$ cat src/rtl/btn_repeat_pkg.sv
// Shared definitions for the push-button conditioning bank: channel state
// encoding and the counter width derivation.
package btn_repeat_pkg;

    typedef enum logic [2:0] {
        ST_IDLE        = 3'd0,
        ST_DEB_PRESS   = 3'd1,
        ST_HELD_DELAY  = 3'd2,
        ST_HELD_REPEAT = 3'd3,
        ST_DEB_RELEASE = 3'd4
    } btn_state_e;

    // One extra bit above the largest limit so cnt never wraps before it fires.
    function automatic int cnt_width(input int deb, input int dly, input int rate);
        int m;
        m = deb;
        if (dly > m) m = dly;
        if (rate > m) m = rate;
        return $clog2(m) + 1;
    endfunction

endpackage

$ cat src/rtl/btn_repeat_channel.sv
// One button channel: 2-flop synchroniser, debounce/auto-repeat FSM and counter.
// Optional release pulse output when BTN_RELEASE_PULSE_EN is defined.
module btn_repeat_channel
    import btn_repeat_pkg::*;
#(
    parameter int DEBOUNCE_CYC = 4,
    parameter int REPEAT_DELAY = 10,
    parameter int REPEAT_RATE  = 3
) (
    input  logic       Clk,
    input  logic       Reset,
    input  logic       rpt_en,
    input  logic       pb,
    output logic       dpb,
    output logic       scen,
    output logic       rpt,
`ifdef BTN_RELEASE_PULSE_EN
    output logic       rel,
`endif
    output logic [2:0] state_dbg
);

    localparam int CNT_W = cnt_width(DEBOUNCE_CYC, REPEAT_DELAY, REPEAT_RATE);
    localparam logic [CNT_W-1:0] DEB_LAST  = CNT_W'(DEBOUNCE_CYC - 1);
    localparam logic [CNT_W-1:0] DLY_LAST  = CNT_W'(REPEAT_DELAY - 1);
    localparam logic [CNT_W-1:0] RATE_LAST = CNT_W'(REPEAT_RATE - 1);

    logic             s1, s2;
    btn_state_e       state, state_nxt;
    logic [CNT_W-1:0] cnt, cnt_nxt;
    logic             dpb_nxt, scen_nxt, rpt_nxt;
`ifdef BTN_RELEASE_PULSE_EN
    logic             rel_nxt;
`endif

    always_ff @(posedge Clk) begin
        if (Reset) begin
            s1    <= 1'b0;
            s2    <= 1'b0;
            state <= ST_IDLE;
            cnt   <= '0;
            dpb   <= 1'b0;
            scen  <= 1'b0;
            rpt   <= 1'b0;
`ifdef BTN_RELEASE_PULSE_EN
            rel   <= 1'b0;
`endif
        end else begin
            s1    <= pb;
            s2    <= s1;
            state <= state_nxt;
            cnt   <= cnt_nxt;
            dpb   <= dpb_nxt;
            scen  <= scen_nxt;
            rpt   <= rpt_nxt;
`ifdef BTN_RELEASE_PULSE_EN
            rel   <= rel_nxt;
`endif
        end
    end

    always_comb begin
        state_nxt = state;
        cnt_nxt   = cnt + 1'b1;
        dpb_nxt   = dpb;
        scen_nxt  = 1'b0;
        rpt_nxt   = 1'b0;
`ifdef BTN_RELEASE_PULSE_EN
        rel_nxt   = 1'b0;
`endif
        case (state)
            ST_IDLE: begin
                cnt_nxt = '0;
                if (s2) state_nxt = ST_DEB_PRESS;
            end
            ST_DEB_PRESS: begin
                if (!s2) begin
                    state_nxt = ST_IDLE;
                    cnt_nxt   = '0;
                end else if (cnt == DEB_LAST) begin
                    state_nxt = ST_HELD_DELAY;
                    cnt_nxt   = '0;
                    dpb_nxt   = 1'b1;
                    scen_nxt  = 1'b1;
                    rpt_nxt   = 1'b1;
                end
            end
            ST_HELD_DELAY: begin
                if (!s2) begin
                    state_nxt = ST_DEB_RELEASE;
                    cnt_nxt   = '0;
                end else if (cnt == DLY_LAST) begin
                    // A masked channel parks here with the counter pinned.
                    if (rpt_en) begin
                        state_nxt = ST_HELD_REPEAT;
                        cnt_nxt   = '0;
                        rpt_nxt   = 1'b1;
                    end else begin
                        cnt_nxt   = cnt;
                    end
                end
            end
            ST_HELD_REPEAT: begin
                if (!s2) begin
                    state_nxt = ST_DEB_RELEASE;
                    cnt_nxt   = '0;
                end else if (cnt == RATE_LAST) begin
                    cnt_nxt = '0;
                    rpt_nxt = 1'b1;
                end
            end
            ST_DEB_RELEASE: begin
                if (s2) begin
                    state_nxt = ST_HELD_DELAY;
                    cnt_nxt   = '0;
                end else if (cnt == DEB_LAST) begin
                    state_nxt = ST_IDLE;
                    cnt_nxt   = '0;
                    dpb_nxt   = 1'b0;
`ifdef BTN_RELEASE_PULSE_EN
                    rel_nxt   = 1'b1;
`endif
                end
            end
            default: begin
                state_nxt = ST_IDLE;
                cnt_nxt   = '0;
            end
        endcase
    end

    assign state_dbg = state;

endmodule

$ cat src/rtl/btn_repeat_bank.sv
// Bank of N_CH independent button channels (debounce, press pulse, auto-repeat).
// Define BTN_RELEASE_PULSE_EN to add the REL release-pulse output.
module btn_repeat_bank
    import btn_repeat_pkg::*;
#(
    parameter int              N_CH         = 5,
    parameter int              DEBOUNCE_CYC = 4,
    parameter int              REPEAT_DELAY = 10,
    parameter int              REPEAT_RATE  = 3,
    parameter logic [N_CH-1:0] RPT_MASK     = {N_CH{1'b1}}
) (
    input  logic                Clk,
    input  logic                Reset,
    input  logic [N_CH-1:0]     PB,
    output logic [N_CH-1:0]     DPB,
    output logic [N_CH-1:0]     SCEN,
    output logic [N_CH-1:0]     RPT,
`ifdef BTN_RELEASE_PULSE_EN
    output logic [N_CH-1:0]     REL,
`endif
    output logic [3*N_CH-1:0]   state_dbg
);

    for (genvar i = 0; i < N_CH; i++) begin : g_ch
        btn_repeat_channel #(
            .DEBOUNCE_CYC (DEBOUNCE_CYC),
            .REPEAT_DELAY (REPEAT_DELAY),
            .REPEAT_RATE  (REPEAT_RATE)
        ) u_ch (
            .Clk       (Clk),
            .Reset     (Reset),
            .rpt_en    (RPT_MASK[i]),
            .pb        (PB[i]),
            .dpb       (DPB[i]),
            .scen      (SCEN[i]),
            .rpt       (RPT[i]),
`ifdef BTN_RELEASE_PULSE_EN
            .rel       (REL[i]),
`endif
            .state_dbg (state_dbg[3*i +: 3])
        );
    end

endmodule

$ cat config.mk
export PLATFORM = asap7
export DESIGN_NAME = btn_repeat_bank
export DESIGN_NICKNAME = d
export VERILOG_FILES = /design/src/rtl/btn_repeat_pkg.sv /design/src/rtl/btn_repeat_channel.sv /design/src/rtl/btn_repeat_bank.sv
export SDC_FILE = /design/constraint.sdc
export NUM_CORES = 1
export LEC_CHECK = 0
export BUFFER_PORTS_ARGS = -buffer_cell BUFx2_ASAP7_75t_R
export CAP_MARGIN = 5
export CORE_UTILIZATION = 60
export CORNER = BC
export CTS_BUF_LIST = BUFx16f_ASAP7_75t_R
export CTS_CLUSTER_DIAMETER = 30
export DETAILED_ROUTE_END_ITERATION = 10
export PLACE_DENSITY = 0.82
export SETUP_SLACK_MARGIN = 5.0
export SLEW_MARGIN = 15
export SYNTH_ARGS = -nofsm -noshare
export SYNTH_HDL_FRONTEND = slang
export SYNTH_SLANG_ARGS = --single-unit
$ cat constraint.sdc
# times in ps, capacitances in fF
create_clock -name Clk -period 230 [get_ports Clk]
set_clock_uncertainty 10 [all_clocks]
set_input_delay 46 -clock Clk [delete_from_list [all_inputs] [get_ports Clk]]
set_output_delay 46 -clock Clk [all_outputs]
set_load 5 [all_outputs]
Word-level counts from Yosys, hierarchy flattened:

Index checks and enable logic that the tools add are counted.

* input bits: 7
* output and inout port bits: 30
* register bits after elaboration: 65

* reduce and logical (&&, ||, !) cells: 25
* eq/ne operators: 80
* bitwise gates (word level): 5
* mux-type cells: 145
* add/subtract/negate cells: 5

Operator list (count)
* two-way mux 5 bit: 35
* two-way mux 3 bit: 40
* one-hot mux 5 bit (4 select lines): 5
* one-hot mux 3 bit (5 select lines): 5
* equality test 5 x 2 -> 1 bit (second input constant): 10
* two-way mux 1 bit: 50
* AND reduction 5 bit: 10
* != test 2 x 1 -> 1 bit (second input constant): 20
* equality test 3 x 2 -> 1 bit (second input constant): 10
* != test 3 bit (second input constant): 10
* adder 5 x 1 -> 5 bit (second input constant): 5
* equality test 5 x 4 -> 1 bit (second input constant): 5
* != test 2 bit (second input constant): 10
* equality test 3 x 1 -> 1 bit (second input constant): 5
* equality test 3 bit (second input constant): 5
* logical NOT 3 bit: 5
* != test 3 x 1 -> 1 bit (second input constant): 5
* one-hot mux 1 bit (3 select lines): 5
* one-hot mux 1 bit (2 select lines): 5
* nonzero test 2 bit: 5
* OR reduction 2 bit: 5
* inverter 1 bit: 5

Depth between registers and ports, before layout:

Gate-level depths: netlist of run 1.

* depth in word-level cells: 4
* gate-level depth with buffers: 6
* gate-level depth less buffers: 5

Cells and area by module:

A second synthesis of run 1 with hierarchy kept.

* cell total of the unflattened synthesis: 491
* area, all modules: 61.353 µm²

By module, submodules not included
* btn_repeat_channel: cells an instance 98, instances 5, sequential area each 3.791 µm², area each 12.262 µm²
* btn_repeat_bank: cells an instance 1, instances 1, sequential area each 0.000 µm², area each 0.044 µm²

Worst setup path before layout of run 1:

No wires, ideal clock.

* path kind: register to register
* start: reg g_ch[4].u_ch.cnt[2]
* end: reg g_ch[4].u_ch.dpb
* required time: 205.1 ps
* path slack: 38.0 ps
* arrival: 167.2 ps
* cell stages (with the launch flop): 6
* cell sequence: DFFHQNx1 -> NAND3x1 -> OR3x2 -> OR5x1 -> AO221x2 -> INVx2

* word-level cells in the longest chain between the ends: 3
* elaborated cells on any way between the ends: 4

RTL lines
* start: declaration: RTL line btn_repeat_channel.sv:30 `logic [CNT_W-1:0] cnt, cnt_nxt;`
* start signal: assignment: RTL line btn_repeat_channel.sv:52 `cnt <= cnt_nxt;`
* equality test 5 x 2 -> 1 bit *: RTL line btn_repeat_channel.sv:80, btn_repeat_channel.sv:116
* != test 2 x 1 -> 1 bit (no line)
* AND reduction 5 bit (no line) *
* end signal: assignment: RTL line btn_repeat_channel.sv:53 `dpb <= dpb_nxt;`
* end: declaration: RTL line btn_repeat_channel.sv:14 `output logic dpb,`

Mark *: on every way between the ends. The rest lies on a longest branch, timed or not.
A chain may end at the register's enable or synchronous reset.

Worst setup path in the final report of run 1:

* start: reg g_ch[2].u_ch.state[0]
* end: out state_dbg[6]

RTL lines
* start: declaration: RTL line btn_repeat_channel.sv:29 `btn_state_e state, state_nxt;`
* start signal: assignment: RTL line btn_repeat_channel.sv:51 `state <= state_nxt;`
* end: declaration: RTL line btn_repeat_bank.sv:21 `output logic [3*N_CH-1:0] state_dbg`

No word-level cell between the ends.

==> impl_metrics.yaml, run 1 <==
worst_setup_path:
  slowest_delay_ps: 65
  crit_buf_inv: 2
  cpLargestDelayFamily: "flip-flops"
  setup.worst_path.end_class: "output port"
  path_class: "flop to output port"
  cp_max_fo: 13
  cp.arrival_ps: 156
  critPathRequiredTime_ps: 174
  path_cells: "INVx1 > BUFx2"
  cp-start-kind: "flop"
  slowest_stage: "DFFHQNx1"
routing:
  ant_nets: 0
  routedWlPerCell_um: 1.72
  drt_iter0_markers: 99
  dr.pass1.iters: 4
  viasPerCell: 7.37
  routed_wl_um: 952
  num_vias: 4068
  drcViolationCount: 0
sta:
  period_needed_ps: 212
  tns_ps: 0
  worst_slew_margin_rel: 0.761
  slew_viol_final: 0
  rsz0062_at_grt: "no"
  fmax_mhz: 4720
  hold_viol: 0
  worst_pin_slew_ps: 76.4
  post-route-period-util: 0.921
  setup_viol: 0
power:
  intPower_uw: 915
  powerDensity_mw_per_mm2: 18800
  p_comb_frac: 0.070
  seqPwrFrac: 0.383
  p_leak_nw: 42.6
  power_frac_clock: 0.548
  netSwitchingFraction: 0.219
  p_switching_uw: 256
  ir_worst_vdd_v: 0.00749
  totalPowerFinal_mw: 1.17
global_route:
  grt_util_m4: 0.0228
  use_m3: 0.176
  grt_use_m2: 0.195
  grt_first_pass_wirelength_um: 1600
  grt_max_degree: 32
  grt_overflow: 0
  top_usage_layer: "M2"
  grt_pass1_vias: 3672
  grt_usage: 0.0866
hold_path:
  hold_class: "input pin to flop"
cts:
  tritoncts: "built"
  htreeDepth: 3
  ctsRootBufferMaster: "BUFx16f"
  clk_pin_slew_ps: 9
  numCtsBuffers: 9
  insertion_delay_ps: 36
  cts_setup_buffers: 0
  clkSinkCount: 65
  ctsResizeCount: 0
  cts.path.max_buffers: 2
  cts_hold_buf: 0
logic_synthesis:
  synth_comb_area_leader: "simple AND/OR/NAND/NOR gates"
  syn_avg_cell_area_um2: 0.122
  yosysSeqAreaShare: 0.337
  synth-adder-area-share: 0
  ys_ff_latch: 65
  ys_warn_count: 1
  synth_compound_area_frac: 0.208
  synth_xor_area_frac: 0.0570
  synth_top_flop_cell: "DFFHQNx1"
  netlist_area_um2: 56.3
  async_flop_share: 0
  synth.largest_area_cell: "DFFHQNx1"
  syn_inst: 463
  synth_nets: 470
  synth-simple-area-share: 0.295
  synth.area.top_cells: "DFFHQNx1 34%, AND3x1 6.8%, AND2x2 5.3%, AO21x1 5.3%, OA211x2 5.0%"
  ys_types: 37
  synth_top_area_share: 0.337
final_layout:
  layout-drive-gt1-share: 0.376
  final_net_count: 484
  stdcell_area_um2: 62.2
  fillCellCount: 463
  num_antenna_cells: 0
  syn_to_final_growth_pct: 10.5
  fin_util: 0.684
placement:
  place_congestion: 0.560
  dpl-instance-area_um2: 58.3
  dpl.hpwl_um: 697
  portBuffers: 36
run:
  maxCapViolCount: 0
floorplan:
  core_um2: 90.8
  die_h_um: 11.7
  initial_core_util: 0.619
  fp-row-count: 35
  dieArea_um2: 136
  io_pins: 37
  die_width_um: 11.7
run_status:
  status: "complete, no violations"
## placed cells by master, fill, tap and decap left out, types with 4 or more instances in the layout
| cell type | count |
|---|---|
| NAND2x1 | 21 |
| AND2x2 | 34 |
| AOI211x1 | 6 |
| OA21x2 | 19 |
| AND4x1 | 13 |
| AO21x1 | 34 |
| OR2x2 | 6 |
| BUFx2 | 36 |
| OR4x1 | 10 |
| OA211x2 | 24 |
| BUFx16f | 11 |
| INVx2 | 12 |
| AND3x1 | 44 |
| INVx1 | 49 |
| XNOR2x2 | 11 |
| NOR2x1 | 21 |
| AND5x1 | 6 |
| AOI21x1 | 4 |
| OR5x1 | 8 |
| BUFx3 | 4 |
| OR3x1 | 11 |
| XOR2x2 | 9 |
| DFFHQNx1 | 65 |
| OAI21x1 | 4 |
## synthesized netlist by cell type (all sizes together) (2+ instances only)
cell / number
AND5: 6
NAND2: 21
OR2: 6
OR3: 13
DFFHQN: 65
OR5: 8
INV: 58
OA31: 2
XNOR2: 11
AO21: 34
OA211: 24
AOI211: 6
AO221: 2
AND4: 14
BUF: 38
OA21: 19
OAI21: 4
OR4: 11
NOR2: 21
AND2: 34
AND3: 44
XOR2: 9
OA33: 2
AO31: 2
AO32: 3
AOI21: 4
## cells by family (layout without fill, tap and decap cells)
kind of cell              count (synthesis)  after routing
DFF                                      65             65
buffers and inverters                    96            115
and+or+nand+nor                         179            179
xor gates and xnor gates                 20             20
AOI/OAI and AO/OA                       103            103
## registers in the layout (all words and copies together), names as in the netlist
name                 cells
g_ch.u_ch.cnt           25
g_ch.u_ch.dpb            5
g_ch.u_ch.rpt            5
g_ch.u_ch.s1             5
g_ch.u_ch.s2             5
g_ch.u_ch.scen           5
g_ch.u_ch.state_dbg     15
## metal layers
layer	wire, µm	vias up
M7	0	-
M6	0	0
M5	25	0
M4	80	31
M3	485	221
M2	361	2188
M1	-	1628
## stage by stage
step                      instances  setup WS, ps  hold slack, ps
after floorplan                 463          38.0            22.8
after global placement          536          34.9            23.3
after detailed placement        536          32.7            23.1
after CTS                       552          18.6            10.6
after global routing            552          14.4            10.8
final                           552          18.1            11.1
## power by group through the flow
stage	Clock (mW)	Combinational, mW	Sequential [mW]
3_5_place_dp	0	0.0814	0.458
5_1_grt	0.660	0.0851	0.448
4_1_cts	0.646	0.0818	0.448
2_1_floorplan	0	0.0773	0.452
6_report	0.642	0.0819	0.448
3_3_place_gp	0	0.0810	0.458
## path summary, 6_finish.rpt
kind,startpoint,endpoint,slack (ps),cells after the start
worst max-delay path,g_ch[2].u_ch.state_dbg[0],state_dbg[6],18,2
worst min-delay path,PB[2],g_ch[2].u_ch.s1,11,2
worst max register to register,g_ch[1].u_ch.state_dbg[1],g_ch[1].u_ch.state_dbg[0],33,5
worst min register to register,g_ch[0].u_ch.s1,g_ch[0].u_ch.s2,21,1
## cell type report
class / instances / area, µm² / area share
Tap cell: 70 / 2.04 / 0.0328
Inverter: 58 / 2.73 / 0.0439
Sequential cell: 65 / 19.0 / 0.305
Timing Repair Buffer: 41 / 3.12 / 0.0502
Clock inverter: 5 / 0.292 / 0.00469
Multi-Input combinational cell: 302 / 31.5 / 0.507
Clock buffer: 11 / 3.53 / 0.0568
## worst register-to-register path, delay by kind of cell (launching register included)
family / cells / stage delay (ps)
compound gates: 2 / 55
buf+inv: 1 / 17
flops: 1 / 60
simple gates: 2 / 44
No activity file was read; power rests on OpenSTA's default activity.
==> run 2: changes to the inputs <==
- MAX_ROUTING_LAYER: not set -> M5
- PLACE_DENSITY: 0.82 -> not set
- PLACE_DENSITY_LB_ADDON: not set -> 0.25
==> run 2 against run 1 <==
Effect of this change:
- largest cell class unchanged
- sequential power hardly changed
- cell count grew 0.18%
- utilization decreased by 0.26 points
- sequential cell count unchanged
- cell area is 0.38% lower
- setup slack gained 0.90 ps
- critical path type unchanged
- count of clock-buffer cells in the layout fell by 1
- first-iteration DRC count is 18% higher
- power down 4.0%
- global-route usage rose by 2.9 points
==> impl_metrics.yaml, run 2 (same netlist as run 1, synthesis figures left out) <==
final_layout:
  stdcell_area_um2: 61.9
  largest_reg_flops: 25
  final_cell_mix: "65 x DFFHQNx1, 51 x INVx1, 44 x AND3x1"
  fillCellCount: 462
  num_antenna_cells: 0
  syn_to_final_growth_pct: 10.1
  regMostFlops: "g_ch.u_ch.cnt"
  final_net_count: 486
  layout-drive-gt1-share: 0.373
  layout_commonest_cell: "DFFHQNx1"
  stdcell_count: 553
cts:
  clk_pin_slew_ps: 9
  htreeDepth: 3
  numCtsBuffers: 9
  cts_setup_buffers: 0
  insertion_delay_ps: 37
  ctsRootBufferMaster: "BUFx16f"
  cts.path.max_buffers: 2
  ctsResizeCount: 0
  tritoncts: "built"
  clkSinkCount: 65
  cts_hold_buf: 0
worst_setup_path:
  regToRegEndpoint: "g_ch[4].u_ch.dpb"
  cp.arrival_ps: 155
  reg2regPathDepth: 5
  path_class: "flop to output port"
  reg2reg_from: "g_ch[4].u_ch.cnt[2]"
  setup.worst_path.end_class: "output port"
  critPathLaunch: "g_ch[2].u_ch.state_dbg[0]"
  rrSetupSlack_ps: 33
  critPathRequiredTime_ps: 174
  cp_max_fo: 13
  worstSetupEndpoint: "state_dbg[6]"
  cp-start-kind: "flop"
floorplan:
  initial_core_util: 0.619
  die_h_um: 11.7
  fp-row-count: 35
  dieArea_um2: 136
  core_um2: 90.8
  io_pins: 37
  die_width_um: 11.7
placement:
  place_ws_ps: 31.7
  portBuffers: 36
  dpl.hpwl_um: 713
  dpl-instance-area_um2: 58.5
  place_congestion: 0.602
  dp.cells: 538
routing:
  dr.pass1.iters: 4
  num_vias: 4030
  drcViolationCount: 0
  routedWlPerCell_um: 1.74
  ant_nets: 0
  routed_wl_um: 961
  drt_iter0_markers: 117
  viasPerCell: 7.29
sta:
  period_needed_ps: 211
  tns_ps: 0
  slew_viol_final: 0
  worst_slew_margin_rel: 0.771
  fmax_mhz: 4740
  worst_slack_ps: 19.0
  hold_viol: 0
  post-route-period-util: 0.917
  rsz0062_at_grt: "no"
  worst_pin_slew_ps: 73.4
  setup_viol: 0
  hold_ws_ps: 10.7
global_route:
  grt_max_degree: 21
  grt_overflow: 0
  grt_first_pass_wirelength_um: 1610
  grt_pass1_vias: 3772
  grt_usage: 0.115
power:
  ir_worst_vdd_v: 0.00665
  powerDensity_mw_per_mm2: 18200
  p_leak_nw: 42.3
run_status:
  status: "complete, no violations"
hold_path:
  hold_class: "input pin to flop"
run:
  maxCapViolCount: 0
run 2: cell count changes in the layout (fill, tap and decap cells not counted), sizes merged:
cell,change
BUF,+1
run 2: cell type report:
class                   count  area (µm²)  share of cell area
clock buffers              10        3.21              0.0518
clock inverters             5       0.262             0.00424
inverters                  58        2.73              0.0440
multi-input cells         302        31.5               0.509
flip-flops and latches     65        19.0               0.306
well taps                  70        2.04              0.0330
repair buffers             43        3.24              0.0523
run 2: per-stage QoR:
step,utilization,power (mW)
after floorplan,-,0.529
after global placement,0.643,0.539
after detailed placement,0.643,0.540
after CTS,0.682,1.13
after global routing,0.682,1.14
final,0.682,1.13
run 2: metal layers:
metal	GRT usage	wire (µm)
M2	0.196	370
M3	0.178	482
M4	0.0225	76
M5	0.0331	32
M6	-	0
M7	-	0
run 2: power by group:
group,switching (mW),internal (mW)
Combinational,0.0427,0.0400
Sequential,0.0116,0.437
Clock,0.195,0.399
Total,0.249,0.876
run 2: worst min-delay path by stage:
stage | start | endpoint | slack (ps) | cells after the start
floorplan | g_ch[0].u_ch.s1 | g_ch[0].u_ch.s2 | 23 | 1
global placement | g_ch[3].u_ch.s1 | g_ch[3].u_ch.s2 | 23 | 1
detailed placement | g_ch[1].u_ch.s1 | g_ch[1].u_ch.s2 | 23 | 1
CTS | PB[2] | g_ch[2].u_ch.s1 | 10 | 2
global route | PB[2] | g_ch[2].u_ch.s1 | 8 | 2
finish | PB[2] | g_ch[2].u_ch.s1 | 11 | 2
run 2: critical path: stages, from the launching register on:
cell      delay, ps
DFFHQNx1         65
INVx1            25
BUFx2            26
==> run 3: changes to the inputs <==
- CORE_UTILIZATION: 60 -> 62
- CTS_BUF_LIST: BUFx16f_ASAP7_75t_R -> BUFx2_ASAP7_75t_R BUFx4_ASAP7_75t_R BUFx8_ASAP7_75t_R
==> run 3 against run 2 <==
Effect of this change:
- setup slack worse by 5.2 ps
- register-to-register slack is essentially flat
- die area decreased by 2.7%
- wire length shrank 1.2%
- non-clock buffer count is 3 higher
- hold slack better by 1.3 ps
- critical path depth unchanged
- cell count grew 0.36%
- critical path type unchanged
- critical endpoint is now state_dbg[8]
- largest cell class unchanged
- largest power group is now sequential cells
==> impl_metrics.yaml, run 3 (same netlist as run 1, synthesis figures left out) <==
run_status:
  status: "complete, no violations"
worst_setup_path:
  cp.arrival_ps: 160
  slowest_delay_ps: 60
  cp_max_fo: 10
  regToRegEndpoint: "g_ch[4].u_ch.rpt"
  path_class: "flop to output port"
  critPathRequiredTime_ps: 174
  cp-start-kind: "flop"
  reg2regPathDepth: 5
  reg2reg_from: "g_ch[4].u_ch.cnt[2]"
  setup.worst_path.end_class: "output port"
  path_cells: "INVx1 > BUFx2"
  slowest_stage: "DFFHQNx1"
  rrSetupSlack_ps: 32
routing:
  routedWlPerCell_um: 1.71
  ant_nets: 0
  dr.pass1.iters: 4
  drcViolationCount: 0
  drt_iter0_markers: 122
  num_vias: 4028
  viasPerCell: 7.26
  routed_wl_um: 949
global_route:
  grt_overflow: 0
  grt_first_pass_wirelength_um: 1580
  grt_pass1_vias: 3691
  grt_max_degree: 21
  grt_usage: 0.112
sta:
  hold_viol: 0
  slew_viol_final: 0
  post-route-period-util: 0.940
  setup_viol: 0
  rsz0062_at_grt: "no"
  fmax_mhz: 4630
  period_needed_ps: 216
  worst_pin_slew_ps: 70.5
  hold_ws_ps: 12.0
  worst_slew_margin_rel: 0.780
  tns_ps: 0
cts:
  cts.path.max_buffers: 2
  clkSinkCount: 65
  insertion_delay_ps: 45
  tritoncts: "built"
  htreeDepth: 3
  clk_pin_slew_ps: 24
  ctsRootBufferMaster: "BUFx2"
  numCtsBuffers: 9
  cts_setup_buffers: 0
power:
  totalPowerFinal_uw: 786
  ir_worst_vdd_v: 0.00476
  p_leak_nw: 39.9
  powerDensity_mw_per_mm2: 13100
placement:
  portBuffers: 36
  place_congestion: 0.589
  dp.cells: 534
  dpl.hpwl_um: 705
final_layout:
  largest_reg_flops: 25
  final_cell_mix: "63 x DFFHQNx1, 53 x BUFx2, 49 x INVx1"
  final_net_count: 489
  layout_commonest_cell: "DFFHQNx1"
  layout-drive-gt1-share: 0.386
  fillCellCount: 441
  multi_input_area_um2: 31.5
  regMostFlops: "g_ch.u_ch.cnt"
  num_antenna_cells: 0
  syn_to_final_growth_pct: 6.71
  regArea_um2: 19.0
  stdcell_count: 555
floorplan:
  core_um2: 86.8
  fp-row-count: 34
  die_h_um: 11.5
  io_pins: 37
  dieArea_um2: 133
  initial_core_util: 0.649
  die_width_um: 11.5
hold_path:
  min_to: "g_ch[3].u_ch.s1"
  hold_class: "input pin to flop"
  whs_path_depth: 3
  min_from: "PB[3]"
run:
  maxCapViolCount: 0
[run 3: area by class of cell]
type	instances	share of cell area
Multi-Input combinational cell	302	0.525
Sequential cell	65	0.316
Timing Repair Buffer	46	0.0580
Inverter	58	0.0454
Tap cell	68	0.0330
Clock buffer	14	0.0204
Clock inverter	2	0.00243
[run 3: stage by stage]
stage | utilization | worst slack (ps) | cell area [µm²]
2_1_floorplan | - | 38.0 | 56.3
3_3_place_gp | 0.672 | 34.8 | 58.3
3_5_place_dp | 0.672 | 32.0 | 58.3
4_1_cts | 0.692 | 6.29 | 60.0
5_1_grt | 0.692 | 6.57 | 60.0
6_report | 0.692 | 13.9 | 60.0
[run 3: layer usage]
metal  up-vias  track usage  wire length (µm)
M3         220        0.184               498
M1        1638            -                 -
M2        2143        0.186               361
M4          27       0.0203                70
M6           0            -                 0
M5           0       0.0253                19
M7           -            -                 0
[run 3: how the worst max path moves through the flow]
stage	from	to	slack (ps)	cells after the start
after floorplan	g_ch[4].u_ch.cnt[2]	g_ch[4].u_ch.dpb	38	5
after global placement	g_ch[3].u_ch.state_dbg[1]	g_ch[3].u_ch.state_dbg[0]	35	5
after detailed placement	g_ch[4].u_ch.cnt[2]	g_ch[4].u_ch.dpb	32	5
after CTS	g_ch[2].u_ch.state_dbg[0]	state_dbg[6]	6	2
after global routing	g_ch[0].u_ch.state_dbg[1]	state_dbg[1]	7	2
final	g_ch[2].u_ch.state_dbg[2]	state_dbg[8]	14	2
[run 3: what timing repair did]
action / 4_1_cts / 5_1_grt
hold buffers: 5 / 0
setup endpoints to repair: 0 / 2
hold endpoints to repair: 5 / 0
gates resized for setup: 0 / 2
[run 3: critical path, delay by kind of cell (launching register included)]
kind | cells | cell delay [ps]
DFF | 1 | 60
buffers and inverters | 2 | 53
[run 3: report_power, final]
part           switching [mW]  total (mW)  internal (mW)  leakage (nW)
registers              0.0114       0.441          0.430          10.8
logic                  0.0431      0.0842         0.0411          28.3
clock network           0.150       0.261          0.111         0.924
total                   0.204       0.786          0.582          39.9
